### config.mk
export PLATFORM = ihp-sg13g2
export DESIGN_NAME = conv_channel_ctrl
export DESIGN_NICKNAME = d
export VERILOG_FILES = /design/src/rtl/conv_channel_ctrl.sv
export SDC_FILE = /design/constraint.sdc
export NUM_CORES = 1
export LEC_CHECK = 0
export BUFFER_PORTS_ARGS = -buffer_cell sg13g2_buf_2
export CAP_MARGIN = 20
export CORE_MARGIN = 30
export CORE_UTILIZATION = 49
export DETAILED_ROUTE_END_ITERATION = 10
export PLACE_DENSITY = 0.94
export SLEW_MARGIN = 0
export SYNTH_ARGS = -nofsm -noshare
export SYNTH_HDL_FRONTEND = slang
export SYNTH_SLANG_ARGS = --single-unit
### constraint.sdc
create_clock -name Clk -period 2.14 [get_ports Clk]
set_input_delay 0.535 -clock Clk [delete_from_list [all_inputs] [get_ports Clk]]
set_output_delay 0.535 -clock Clk [all_outputs]
set_load 0.01 [all_outputs]
### src/rtl/conv_channel_ctrl.sv
// Job sequencer for a 4-channel conv + adder-tree unit: weight load, window admission, result drain.
// Optional DRAIN watchdog with sticky timeout_err is enabled by defining CONV_CTRL_TIMEOUT_EN.
module conv_channel_ctrl #(
  parameter int DataWidth  = 32,
  parameter int InputDim   = 4,
  parameter int KernelSize = 9,
  parameter int CountWidth = 16,
  parameter int WAddrWidth = 8
`ifdef CONV_CTRL_TIMEOUT_EN
  ,parameter int TimeoutCycles = 1024
`endif
) (
  input  logic                          Clk,
  input  logic                          Rst,
  input  logic                          start,
  input  logic [CountWidth-1:0]         num_windows,
  input  logic [WAddrWidth-1:0]         weight_base,
  output logic                          busy,
  output logic                          done,
  output logic                          wmem_rd_en,
  output logic [WAddrWidth-1:0]         wmem_addr,
  input  logic [InputDim*DataWidth-1:0] wmem_rdata,
  input  logic                          src_valid,
  output logic                          src_ready,
  output logic [InputDim*DataWidth-1:0] conv_weight_in,
  output logic                          conv_weight_valid,
  output logic                          conv_window_valid,
  input  logic                          conv_result_ready,
`ifdef CONV_CTRL_TIMEOUT_EN
  output logic                          timeout_err,
`endif
  output logic [CountWidth-1:0]         result_count
);

  localparam int TapW = $clog2(KernelSize + 1);

  typedef enum logic [2:0] {IDLE, LOAD, RUN, DRAIN, DONE} state_t;

  state_t                state;
  logic [TapW-1:0]       tap;
  logic [CountWidth-1:0] nw_q;
  logic [CountWidth-1:0] issued;
`ifdef CONV_CTRL_TIMEOUT_EN
  localparam int WdW = $clog2(TimeoutCycles + 1);
  logic [WdW-1:0] wd;
`endif

  // Memory read data lands the cycle after the strobe, which is when conv_weight_valid is high.
  assign conv_weight_in    = wmem_rdata;
  assign conv_window_valid = src_valid & src_ready;

  always_ff @(posedge Clk) begin
    if (Rst) begin
      state             <= IDLE;
      tap               <= '0;
      nw_q              <= '0;
      issued            <= '0;
      busy              <= 1'b0;
      done              <= 1'b0;
      wmem_rd_en        <= 1'b0;
      wmem_addr         <= '0;
      src_ready         <= 1'b0;
      conv_weight_valid <= 1'b0;
      result_count      <= '0;
`ifdef CONV_CTRL_TIMEOUT_EN
      wd                <= '0;
      timeout_err       <= 1'b0;
`endif
    end else begin
      conv_weight_valid <= wmem_rd_en;
      done              <= 1'b0;
      case (state)
        IDLE: if (start) begin
          nw_q         <= num_windows;
          issued       <= '0;
          result_count <= '0;
          busy         <= 1'b1;
`ifdef CONV_CTRL_TIMEOUT_EN
          timeout_err  <= 1'b0;
`endif
          if (num_windows == '0) begin
            state <= DONE;
            done  <= 1'b1;
          end else begin
            state      <= LOAD;
            wmem_rd_en <= 1'b1;
            wmem_addr  <= weight_base;
            tap        <= '0;
          end
        end
        LOAD: begin
          if (tap == TapW'(KernelSize - 1)) begin
            wmem_rd_en <= 1'b0;
            src_ready  <= 1'b1;
            state      <= RUN;
          end else begin
            tap       <= tap + 1'b1;
            wmem_addr <= wmem_addr + 1'b1;
          end
        end
        RUN: begin
          if (conv_result_ready) result_count <= result_count + 1'b1;
          if (conv_window_valid) begin
            issued <= issued + 1'b1;
            if (issued + 1'b1 == nw_q) begin
              src_ready <= 1'b0;
              state     <= DRAIN;
`ifdef CONV_CTRL_TIMEOUT_EN
              wd        <= '0;
`endif
            end
          end
        end
        DRAIN: begin
          if (conv_result_ready) result_count <= result_count + 1'b1;
          // Leave on the same edge that the final strobe is counted.
          if (result_count == nw_q || (conv_result_ready && result_count + 1'b1 == nw_q)) begin
            state <= DONE;
            done  <= 1'b1;
          end
`ifdef CONV_CTRL_TIMEOUT_EN
          else if (conv_result_ready) wd <= '0;
          else if (wd == WdW'(TimeoutCycles - 1)) begin
            state       <= DONE;
            done        <= 1'b1;
            timeout_err <= 1'b1;
          end else wd <= wd + 1'b1;
`endif
        end
        DONE: begin
          busy  <= 1'b0;
          state <= IDLE;
        end
        default: state <= IDLE;
      endcase
    end
  end

endmodule

# == After elaboration in Yosys (flattened, before gate mapping) ==
# Index checks and enable logic that the tools add are counted.
# totals
wordCells,84
output_inout_bits,158
ff_bits,68
input_bits,157
# op_classes
mux,34
n_reduce_logical,18
n_eq_ne,16
n_bitwise,1
addsub,4
# op_table
operator,n
16-bit one-hot mux with 2 select lines,2
16-bit == test,3
16-bit 2-to-1 mux,3
"16-bit by 1-bit adder with 16-bit output, second input constant",2
8-bit 2-to-1 mux,3
3-bit 2-to-1 mux,6
16-bit logical NOT,1
8-bit one-hot mux with 2 select lines,1
"2-bit != test, second input constant",7
4-bit 2-to-1 mux,3
3-bit one-hot mux with 4 select lines,1
4-bit AND reduction,3
1-bit 2-to-1 mux,10
2-bit nonzero test,5
"8-bit by 1-bit adder with 8-bit output, second input constant",1
1-bit one-hot mux with 2 select lines,4
4-bit one-hot mux with 2 select lines,1
"3-bit by 2-bit == test with 1-bit output, second input constant",2
3-bit AND reduction,2
5-bit AND reduction,1
"4-bit by 1-bit adder with 4-bit output, second input constant",1
"4-bit == test, second input constant",1
2-bit AND reduction,2
"3-bit by 1-bit == test with 1-bit output, second input constant",1
7 further kinds,7

# == Longest topological paths before layout ==
# Gate-level depths: netlist (run 1).
# depth
ltp_word,6
depth_mapped,11
mapped_depth_nobuf,8

# == Least setup slack after synthesis (run 1) ==
# OpenSTA, ideal clock, no wires.
# synth_timing
kind,reg2reg
startpoint,reg issued[1]
endpoint,reg state[0]
slack_ns,0.563
t_required_ns,2.019
path_stages_with_launch,11
path_buffers,2
t_arrival_ns,1.455
path_cell_list,dfrbpq_1 buf_16 nand4_1 buf_4 nor4_2 xnor2_1 nand3b_1 mux2_2 nor4_2 a21oi_2 a21oi_2
# synth_via
elab_chain_cells,4
# synth_lines
item,line,source
"start, declared",42,logic [CountWidth-1:0] issued;
"start signal, assigned",104,issued <= issued + 1'b1;
16-bit by 1-bit adder with 16-bit output,105,if (issued + 1'b1 == nw_q) begin
16-bit == test,105,
2-bit != test (no source line),n/a,
5-bit AND reduction (no source line),n/a,
"end signal, assigned",107,state <= DRAIN;
"end signal, assigned",118,state <= DONE;
"end signal, assigned",132,state <= IDLE;
"end, declared",39,state_t state;
# Every way passes these cells.
# A chain may end at the register's enable or synchronous reset.

# == Worst setup path after layout (run 1) ==
# layout_timing
startpoint,reg result_count[7]
endpoint,reg state[2]
# layout_via
elab_chain_cells,6
word_cells_on_any_way,7
# layout_lines
item,line,source
"start, declared",32,output logic [CountWidth-1:0] result_count
"start signal, assigned",102,if (conv_result_ready) result_count <= result_count + 1'b1;
"start signal, assigned",115,if (conv_result_ready) result_count <= result_count + 1'b1;
16-bit by 1-bit adder with 16-bit output,117,if (result_count == nw_q || (conv_result_ready && result_count + 1'b1 == nw_q)) begin
16-bit == test,117,
1-bit logical AND,117,
1-bit logical OR (*),117,
2-bit != test (no source line) (*),n/a,
5-bit AND reduction (no source line) (*),n/a,
"end signal, assigned",118,
"end signal, assigned",132,
"end signal, assigned",134,default: state <= IDLE;
# Mark *: on every way between the ends. The rest lies on a longest branch, timed or not.

==> impl_metrics.toml, run 1 <==
[yosys]
syn_area_per_cell_sq_um = 13.3
yosysSeqAreaShare_pct = 34.3
syn_area_sq_um = 9720
postSynthCellCount = 730
ys.flop_type = "dfrbpq_1"
ys.warnings.count = 1
synthDistinctLibCells = 39
ys_seq_elements = 68

[worst_setup_path]
cp_max_fo = 8
cp.arrival_ns = 1.97
cp_num_buf_inv = 0
crit_family = "simple AND/OR/NAND/NOR gates"
path_cells = "nand4_1 > nor3_2 > and3_1 > nor3_1 > nor4_1 > a21oi_2 > nand3b_1 > a21oi_1"
slowest_delay_ns = 0.32
crit_slowest_cell = "nand4_1"
path_class = "reg -> reg"
end_kind = "flop"
required_ns = 2.31
start_kind = "flop"

[finish]
synthToLayoutAreaGrowth_pct = 4.20
n_antenna_cell = 0
layout_common_cells = "dfrbpq_1 (68), tiehi (68), nand2_1 (67)"
nets = 883
drive_above_1_share_pct = 12.2
fin_area_sq_um = 10100

[route]
wl_microns = 20500
wire_per_inst_microns = 27.9
drtPass1Iterations = 4
vias = 4714
first_iter_violations = 294
postRouteAntennaNets = 0
drc = 0
viasPerCell = 6.40

[power_and_ir_drop]
p_leak_nw = 650
p_per_area_nw_per_um2 = 367
peakVddDrop_mv = 6.57

[place]
dp_worst_setup_slack_ns = 0.384
port_buffers = 58
dp_hpwl_microns = 16100
globalplace.congestion = 0.502
dpl_cell_area_sq_um = 9320

[cts]
clkSinkCount = 68
clkTransAtPathRegs_ns = 0.03
clock_latency_ns = 0.29
hold_buffers = 0
cts_setup_buffers = 0
cts_tree = "done"
cts_root_buf = "buf_8"
cts_made_buffers = 17
cts_buffer_depth = 2
cts-resized-gates = 0
cts_max_level = 4

[floorplanning]
io_pins = 315
core_area_sq_um = 19600
tapCellCount = 0
dieHeight_microns = 201
start_util_pct = 49.6
die_x_microns = 201
rows = 37
dieArea_sq_um = 40300

[status]
status = "finished, violations left"
violations = "fanout limit"

[timing]
finalClockSkew_ns = 0.00294
post-route-min-period_ns = 1.80
drv_fanout = 1
fmax_mhz = 555
hold_viol = 0
fin_ws_ns = 0.338
finalSetupTns_ns = 0
tightest_slew_ns = 0.391
period_share_pct = 84.2
rsz0062_at_grt = "no"
maxSlewViolCount = 0
finalSetupViolations = 0
maxSlewHeadroom_pct = 84.4

[global_routing]
grt_use_total_pct = 6.75
grt_max_degree = 17
grt_pass1_wl_microns = 30800
antenna_found_initial = 0
gr-total-overflow = 0
grt_pass1_vias = 4501

[run]
cap_viol_max_count = 0

[worst_hold_path]
hold_class = "reg -> reg"
[where the power goes]
group | internal (W) | switching (W)
Combinational | 0.000121 | 0.000181
Sequential | 0.00178 | 0.0000400
Clock | 0.00113 | 0.000465
Total | 0.00303 | 0.000687
[state kept, by name (all words and copies together), names as in the netlist, 3 cells and up]
register	count
issued	16
nw_q	16
result_count	16
state	3
tap	4
wmem_addr	8
[worst reg2reg max path: stages, from the launching register on]
cell and delay [ns]:
dfrbpq_1 0.25, nand4_1 0.32, nor3_2 0.32, and3_1 0.19, nor3_1 0.04, nor4_1 0.19
a21oi_2 0.13, nand3b_1 0.15, a21oi_1 0.08
[area by class of cell]
class | instances | area (sq um)
Fill cell | 1087 | 9470
Clock buffer | 17 | 749
Sequential cell | 68 | 3330
Timing Repair Buffer | 98 | 826
Tie cell | 68 | 494
Clock inverter | 12 | 65.3
Multi-Input combinational cell | 451 | 4550
Inverter | 22 | 120
[kinds of logic (layout without fill, tap and decap cells)]
| family | count (synthesis) | after routing | share of synthesized area (%) |
|---|---|---|---|
| buffers and inverters | 210 | 149 | 18.9 |
| DFF | 68 | 68 | 34.3 |
| xor gates and xnor gates | 48 | 48 | 7.17 |
| and+or+nand+nor | 275 | 275 | 25.6 |
| muxes | 11 | 11 | 2.07 |
| other | 1 | 68 | 0.0746 |
| AOI/OAI and AO/OA | 117 | 117 | 11.9 |
[synth_stat cells (13+ instances only)]
master / instances / share of area [%]
inv_1: 22 / 1.2
nand2_1: 67 / 5.0
dfrbpq_1: 68 / 34
buf_1: 160 / 12
nand2b_1: 13 / 1.2
and2_1: 15 / 1.4
a22oi_1: 17 / 1.9
nand3_1: 15 / 1.4
nand4_1: 28 / 3.1
xnor2_1: 34 / 5.1
nor2_1: 58 / 4.3
o21ai_1: 33 / 3.1
nor3_1: 22 / 2.1
xor2_1: 14 / 2.1
buf_8: 14 / 3.4
a21oi_1: 52 / 4.9
[stage by stage]
step	util [%]	total power, W	std cells	hold slack (ns)
after floorplan	-	0.00212	797	0.289
after global placement	47.5	0.00212	707	0.285
after detailed placement	47.5	0.00213	707	0.292
after CTS	51.7	0.00374	736	0.300
after global routing	51.7	0.00383	736	0.322
final	51.7	0.00372	736	0.297
[path summary, 6_finish.rpt]
kind                            slack [ns]       startpoint       end  cells after the start
worst max-delay path                  0.34  result_count[7]  state[2]                      8
worst min-delay path                  0.30         nw_q[14]  nw_q[14]                      2
worst max register to register        0.34  result_count[7]  state[2]                      8
worst min register to register        0.30         nw_q[14]  nw_q[14]                      2
[metal layers]
layer / wire length (microns) / GRT usage, % / up-vias
Metal5: 81 / 0 / -
Metal2: 10400 / 17.3 / 2123
Metal3: 8140 / 9.58 / 277
Metal1: - / - / 2306
Metal4: 1910 / 1.13 / 8
Power figures use the tool's default switching activity.
==> run 2: changes to the inputs <==
Settings changed: CORE_UTILIZATION 49 to 44, PLACE_DENSITY 0.94 to 0.89.
Clock period 2.14 ns to 1.6 ns, I/O delays scaled along.
==> run 2 against run 1 <==
Net effect:
- first-iteration DRC count is 37% higher
- fmax up 12%
- largest cell class unchanged
- die area is 7.9% higher
- final area increased by 6.0%
- total power grew 34%
- worst hold slack lost 0.014 ns
- sequential share of layout area fell by 1.8 points
- worst setup slack got worse by 0.35 ns
- the run ends with fanout limit, setup timing unresolved
==> impl_metrics.toml, run 2 (same netlist as run 1, synthesis figures left out) <==
[worst_setup_path]
required_ns = 1.77
rr_startpoint = "issued[3]"
start_kind = "flop"
path_class = "reg -> reg"
cp_max_fo = 5
critPathLaunch = "issued[3]"
rrSetupSlack_ns = -0.01
endpoint = "state[0]"
ff2ff_path_depth = 11
slowest_delay_ns = 0.22
r2r-end = "state[0]"
end_kind = "flop"
path_cells = "nand4_1 > buf_2 > nor2_1 > nand3_1 > buf_2 > nor2_2 > buf_1 > xnor2_1 > nor4_2 > a21oi_2 > a21oi_2"
crit_slowest_cell = "nand4_1"
cp.arrival_ns = 1.78

[global_routing]
grt_use_total_pct = 6.23
antenna_found_initial = 0
grt_max_degree = 17
gr-total-overflow = 0
grt_pass1_wl_microns = 30600
grt_pass1_vias = 4586

[cts]
cts_root_buf = "buf_8"
cts_tree = "done"
cts_made_buffers = 17
clkSinkCount = 68
cts_max_level = 4
hold_buffers = 0
clkTransAtPathRegs_ns = 0.03
clock_latency_ns = 0.30
cts_buffer_depth = 2

[route]
wl_microns = 21600
drtPass1Iterations = 4
drc = 0
viasPerCell = 6.28
wire_per_inst_microns = 27.1
vias = 5014
postRouteAntennaNets = 0
first_iter_violations = 404

[timing]
post-route-min-period_ns = 1.61
maxSlewViolCount = 0
finalSetupViolations = 1
finalClockSkew_ns = 0.00772
maxSlewHeadroom_pct = 85.8
period_share_pct = 101
fin_ws_ns = -0.0116
rsz0062_at_grt = "yes"
tightest_slew_ns = 0.356
hold_viol = 0
fmax_mhz = 620
drv_fanout = 1

[finish]
fillers = 1251
fin_area_sq_um = 10700
reg.largest.list = "issued x16, nw_q x16, result_count x16"
layout_commonest_cell = "buf_1"
fin_cells = 798
synthToLayoutAreaGrowth_pct = 10.5
nets = 945
drive_above_1_share_pct = 14.3
n_antenna_cell = 0
layout_common_cells = "buf_1 (85), tiehi (68), nand2_1 (67)"

[floorplanning]
die_x_microns = 209
dieArea_sq_um = 43500
dieHeight_microns = 209
start_util_pct = 44.5
rows = 39
tapCellCount = 0
core_area_sq_um = 21900
io_pins = 315

[power_and_ir_drop]
peakVddDrop_mv = 15.9
p_leak_nw = 760
p_per_area_nw_per_um2 = 465
power_w = 0.00499

[place]
globalplace.congestion = 0.493
port_buffers = 58
dpl_cell_area_sq_um = 9670
placed_cells = 752
dp_worst_setup_slack_ns = -0.238
dp_hpwl_microns = 16500

[worst_hold_path]
hold_path_depth = 3
hold_class = "in -> reg"

[run]
cap_viol_max_count = 0

[status]
status = "finished, violations left"
violations = "fanout limit, setup timing"
run 2: cell count changes in the layout (fill, tap and decap cells not counted), sizes merged:
cell,before,now
buf,115,177
run 2: layer usage:
layer,global-route usage [%],wire length (microns)
Metal2,16.4,11300
Metal3,8.76,8420
Metal4,0.741,1890
Metal5,0,33
run 2: worst min-delay path by stage:
stage                               start      endpoint  slack [ns]
after floorplan                issued[15]    issued[15]        0.29
after global placement               busy          busy        0.30
after detailed placement             busy          busy        0.30
after CTS                 num_windows[12]      nw_q[12]        0.26
after global routing       weight_base[0]  wmem_addr[0]        0.27
final                      num_windows[6]       nw_q[6]        0.28
run 2: per-stage QoR:
stage / util [%] / hold slack (ns) / TNS (ns)
final: 49.1 / 0.283 / -0.0116
after global routing: 49.1 / 0.272 / -0.257
after CTS: 48.2 / 0.264 / 0
after detailed placement: 44.2 / 0.297 / -2.85
after global placement: 44.2 / 0.298 / -2.67
after floorplan: - / 0.289 / 0
run 2: what timing repair did:
item | CTS | global route
pin swaps | 2 | 16
setup buffers | 4 | 13
resized for setup | 7 | 15
cloned | 0 | 0
endpoints found under the setup margin | 4 | 19
endpoints found under the hold margin | 0 | 0
run 2: area by class of cell:
cell class / count / area [sq um] / share of cell area (%)
Clock buffer: 17 / 749 / 6.98
Clock inverter: 12 / 65.3 / 0.608
Inverter: 22 / 120 / 1.11
Multi-Input combinational cell: 451 / 4580 / 42.7
Sequential cell: 68 / 3340 / 31.1
Tie cell: 68 / 494 / 4.59
Timing Repair Buffer: 160 / 1390 / 13.0
run 2: worst max-delay path: cells and delay by family, from the launching register on:
family	cells	cell delay [ns]
flops	1	0.20
simple gates	5	0.64
compound gates	2	0.15
buf+inv	3	0.39
xor+xnor	1	0.10
run 2: report_power, final:
group / switching, W / total (W) / internal [W]
clock network: 0.000619 / 0.00214 / 0.00152
registers: 0.0000529 / 0.00243 / 0.00238
logic: 0.000251 / 0.000426 / 0.000176
==> run 3: changes to the inputs <==
==> constraint.sdc (replaced) <==
create_clock -name Clk -period 1.6 [get_ports Clk]
set_input_delay 0.08 -clock Clk [delete_from_list [all_inputs] [get_ports Clk]]
set_output_delay 0.08 -clock Clk [all_outputs]
set_load 0.01 [all_outputs]
==> run 3 against run 2 <==
Net effect:
- the run ends with fanout limit unresolved
- worst hold slack worse by 0.26 ns
- fmax up 2.6%
- sequential power hardly changed
- non-clock buffer count fell by 7
- first-iteration DRC count down 18%
- wire length shrank 1.4%
- flip-flop and latch count unchanged
- register-to-register slack gained 0.04 ns
==> impl_metrics.toml, run 3 (same netlist as run 1, synthesis figures left out) <==
[status]
status = "finished, violations left"
violations = "fanout limit"

[floorplanning]
rows = 39
dieArea_sq_um = 43500
dieHeight_microns = 209
start_util_pct = 44.5
tapCellCount = 0
core_area_sq_um = 21900
die_x_microns = 209
io_pins = 315

[finish]
layout_common_cells = "buf_2 (69), tiehi (68), nand2_1 (67)"
synthToLayoutAreaGrowth_pct = 10.8
drive_above_1_share_pct = 13.9
reg.largest.list = "issued x16, nw_q x16, result_count x16"
seq_area_sq_um = 3340
nets = 938
fin_area_sq_um = 10800
multiInputGateArea_sq_um = 4590
layout_commonest_cell = "buf_2"
n_antenna_cell = 0
fillers = 1272

[worst_hold_path]
worstHoldStart = "start"
hold_class = "in -> reg"

[timing]
finalSetupViolations = 0
tightest_slew_ns = 0.390
drv_fanout = 1
finalClockSkew_ns = 0.0100
maxSlewViolCount = 0
maxSlewHeadroom_pct = 84.4
fmax_mhz = 637
period_share_pct = 98.2
post-route-min-period_ns = 1.57
rsz0062_at_grt = "yes"
hold_viol = 0

[power_and_ir_drop]
p_per_area_nw_per_um2 = 465
peakVddDrop_mv = 13.4
p_leak_nw = 751
power_w = 0.00501

[place]
dpl_cell_area_sq_um = 9550
port_buffers = 58
dp_hpwl_microns = 16500
globalplace.congestion = 0.493

[run]
cap_viol_max_count = 0

[global_routing]
antenna_found_initial = 0
grt_use_total_pct = 6.50
gr-total-overflow = 0
grt_max_degree = 17
grt_pass1_vias = 4701
grt_pass1_wl_microns = 31900

[route]
wl_microns = 21300
first_iter_violations = 330
vias = 4887
wire_per_inst_microns = 27.0
viasPerCell = 6.18
drc = 0
postRouteAntennaNets = 0
drtPass1Iterations = 5

[cts]
cts_made_buffers = 17
clkSinkCount = 68
cts_root_buf = "buf_8"
clock_latency_ns = 0.30
clkTransAtPathRegs_ns = 0.03
cts_max_level = 4
cts_buffer_depth = 2
cts_tree = "done"

[worst_setup_path]
path_class = "reg -> reg"
end_kind = "flop"
cp.arrival_ns = 1.74
critPathLaunch = "result_count[6]"
rr_startpoint = "result_count[6]"
required_ns = 1.77
cp_max_fo = 5
start_kind = "flop"
-- run 3: changes by cell type in the layout (fill, tap and decap cells not counted), sizes merged --
cell         change
buf             -26
dlygate4sd3     +19
-- run 3: final timing paths --
kind                                     endpoint  slack (ns)  cells past startpoint
worst max-delay path                     state[2]        0.03                     10
worst min-delay path                         busy        0.02                      3
worst max register to register           state[2]        0.03                     10
worst min register to register  conv_weight_valid        0.30                      1
-- run 3: per-stage QoR --
stage               setup slack, ns  hold slack, ns  instances  utilization (%)  TNS (ns)
floorplan                    0.0235           0.181        797                -         0
global placement             0.0625           0.160        738             43.7         0
CTS                         0.00547         0.00630        786             48.9         0
detailed placement           0.0144           0.160        738             43.7         0
finish                       0.0292          0.0194        791             49.3         0
global route                 -0.107          0.0285        791             49.3    -0.398
-- run 3: layer usage --
metal   wire length, microns  global-route usage [%]  vias to the layer above
Metal4                  1650                   0.978                        2
Metal2                 11300                    17.0                     2241
Metal1                     -                       -                     2414
Metal3                  8310                    9.03                      230
Metal5                    25                       0                        -
-- run 3: layout make-up --
cell class | instances | share of cell area (%)
Timing Repair Buffer | 153 | 13.2
Clock inverter | 12 | 0.606
Clock buffer | 17 | 6.95
Inverter | 22 | 1.11
Multi-Input combinational cell | 451 | 42.6
Tie cell | 68 | 4.58
Sequential cell | 68 | 31.0
-- run 3: critical path: stages (launching register included) --
cell      delay, ns
dfrbpq_1       0.18
nand4_1        0.15
buf_2          0.14
nor3_2         0.18
buf_1          0.12
nand4_1        0.12
nand3_1        0.07
and4_1         0.17
a21oi_2        0.08
nand3b_1       0.15
a21oi_1        0.08
-- run 3: where the power goes --
part	internal (W)	switching, W
clock	0.00152	0.000619
combinational	0.000195	0.000250
sequential	0.00238	0.0000522
total	0.00409	0.000921
-- run 3: timing repair --
item	CTS	global route
setup buffers	0	5
hold buffers	19	0
resized for setup	1	17
endpoints found under the setup margin	2	16
endpoints found under the hold margin	20	0
pin swaps	0	10
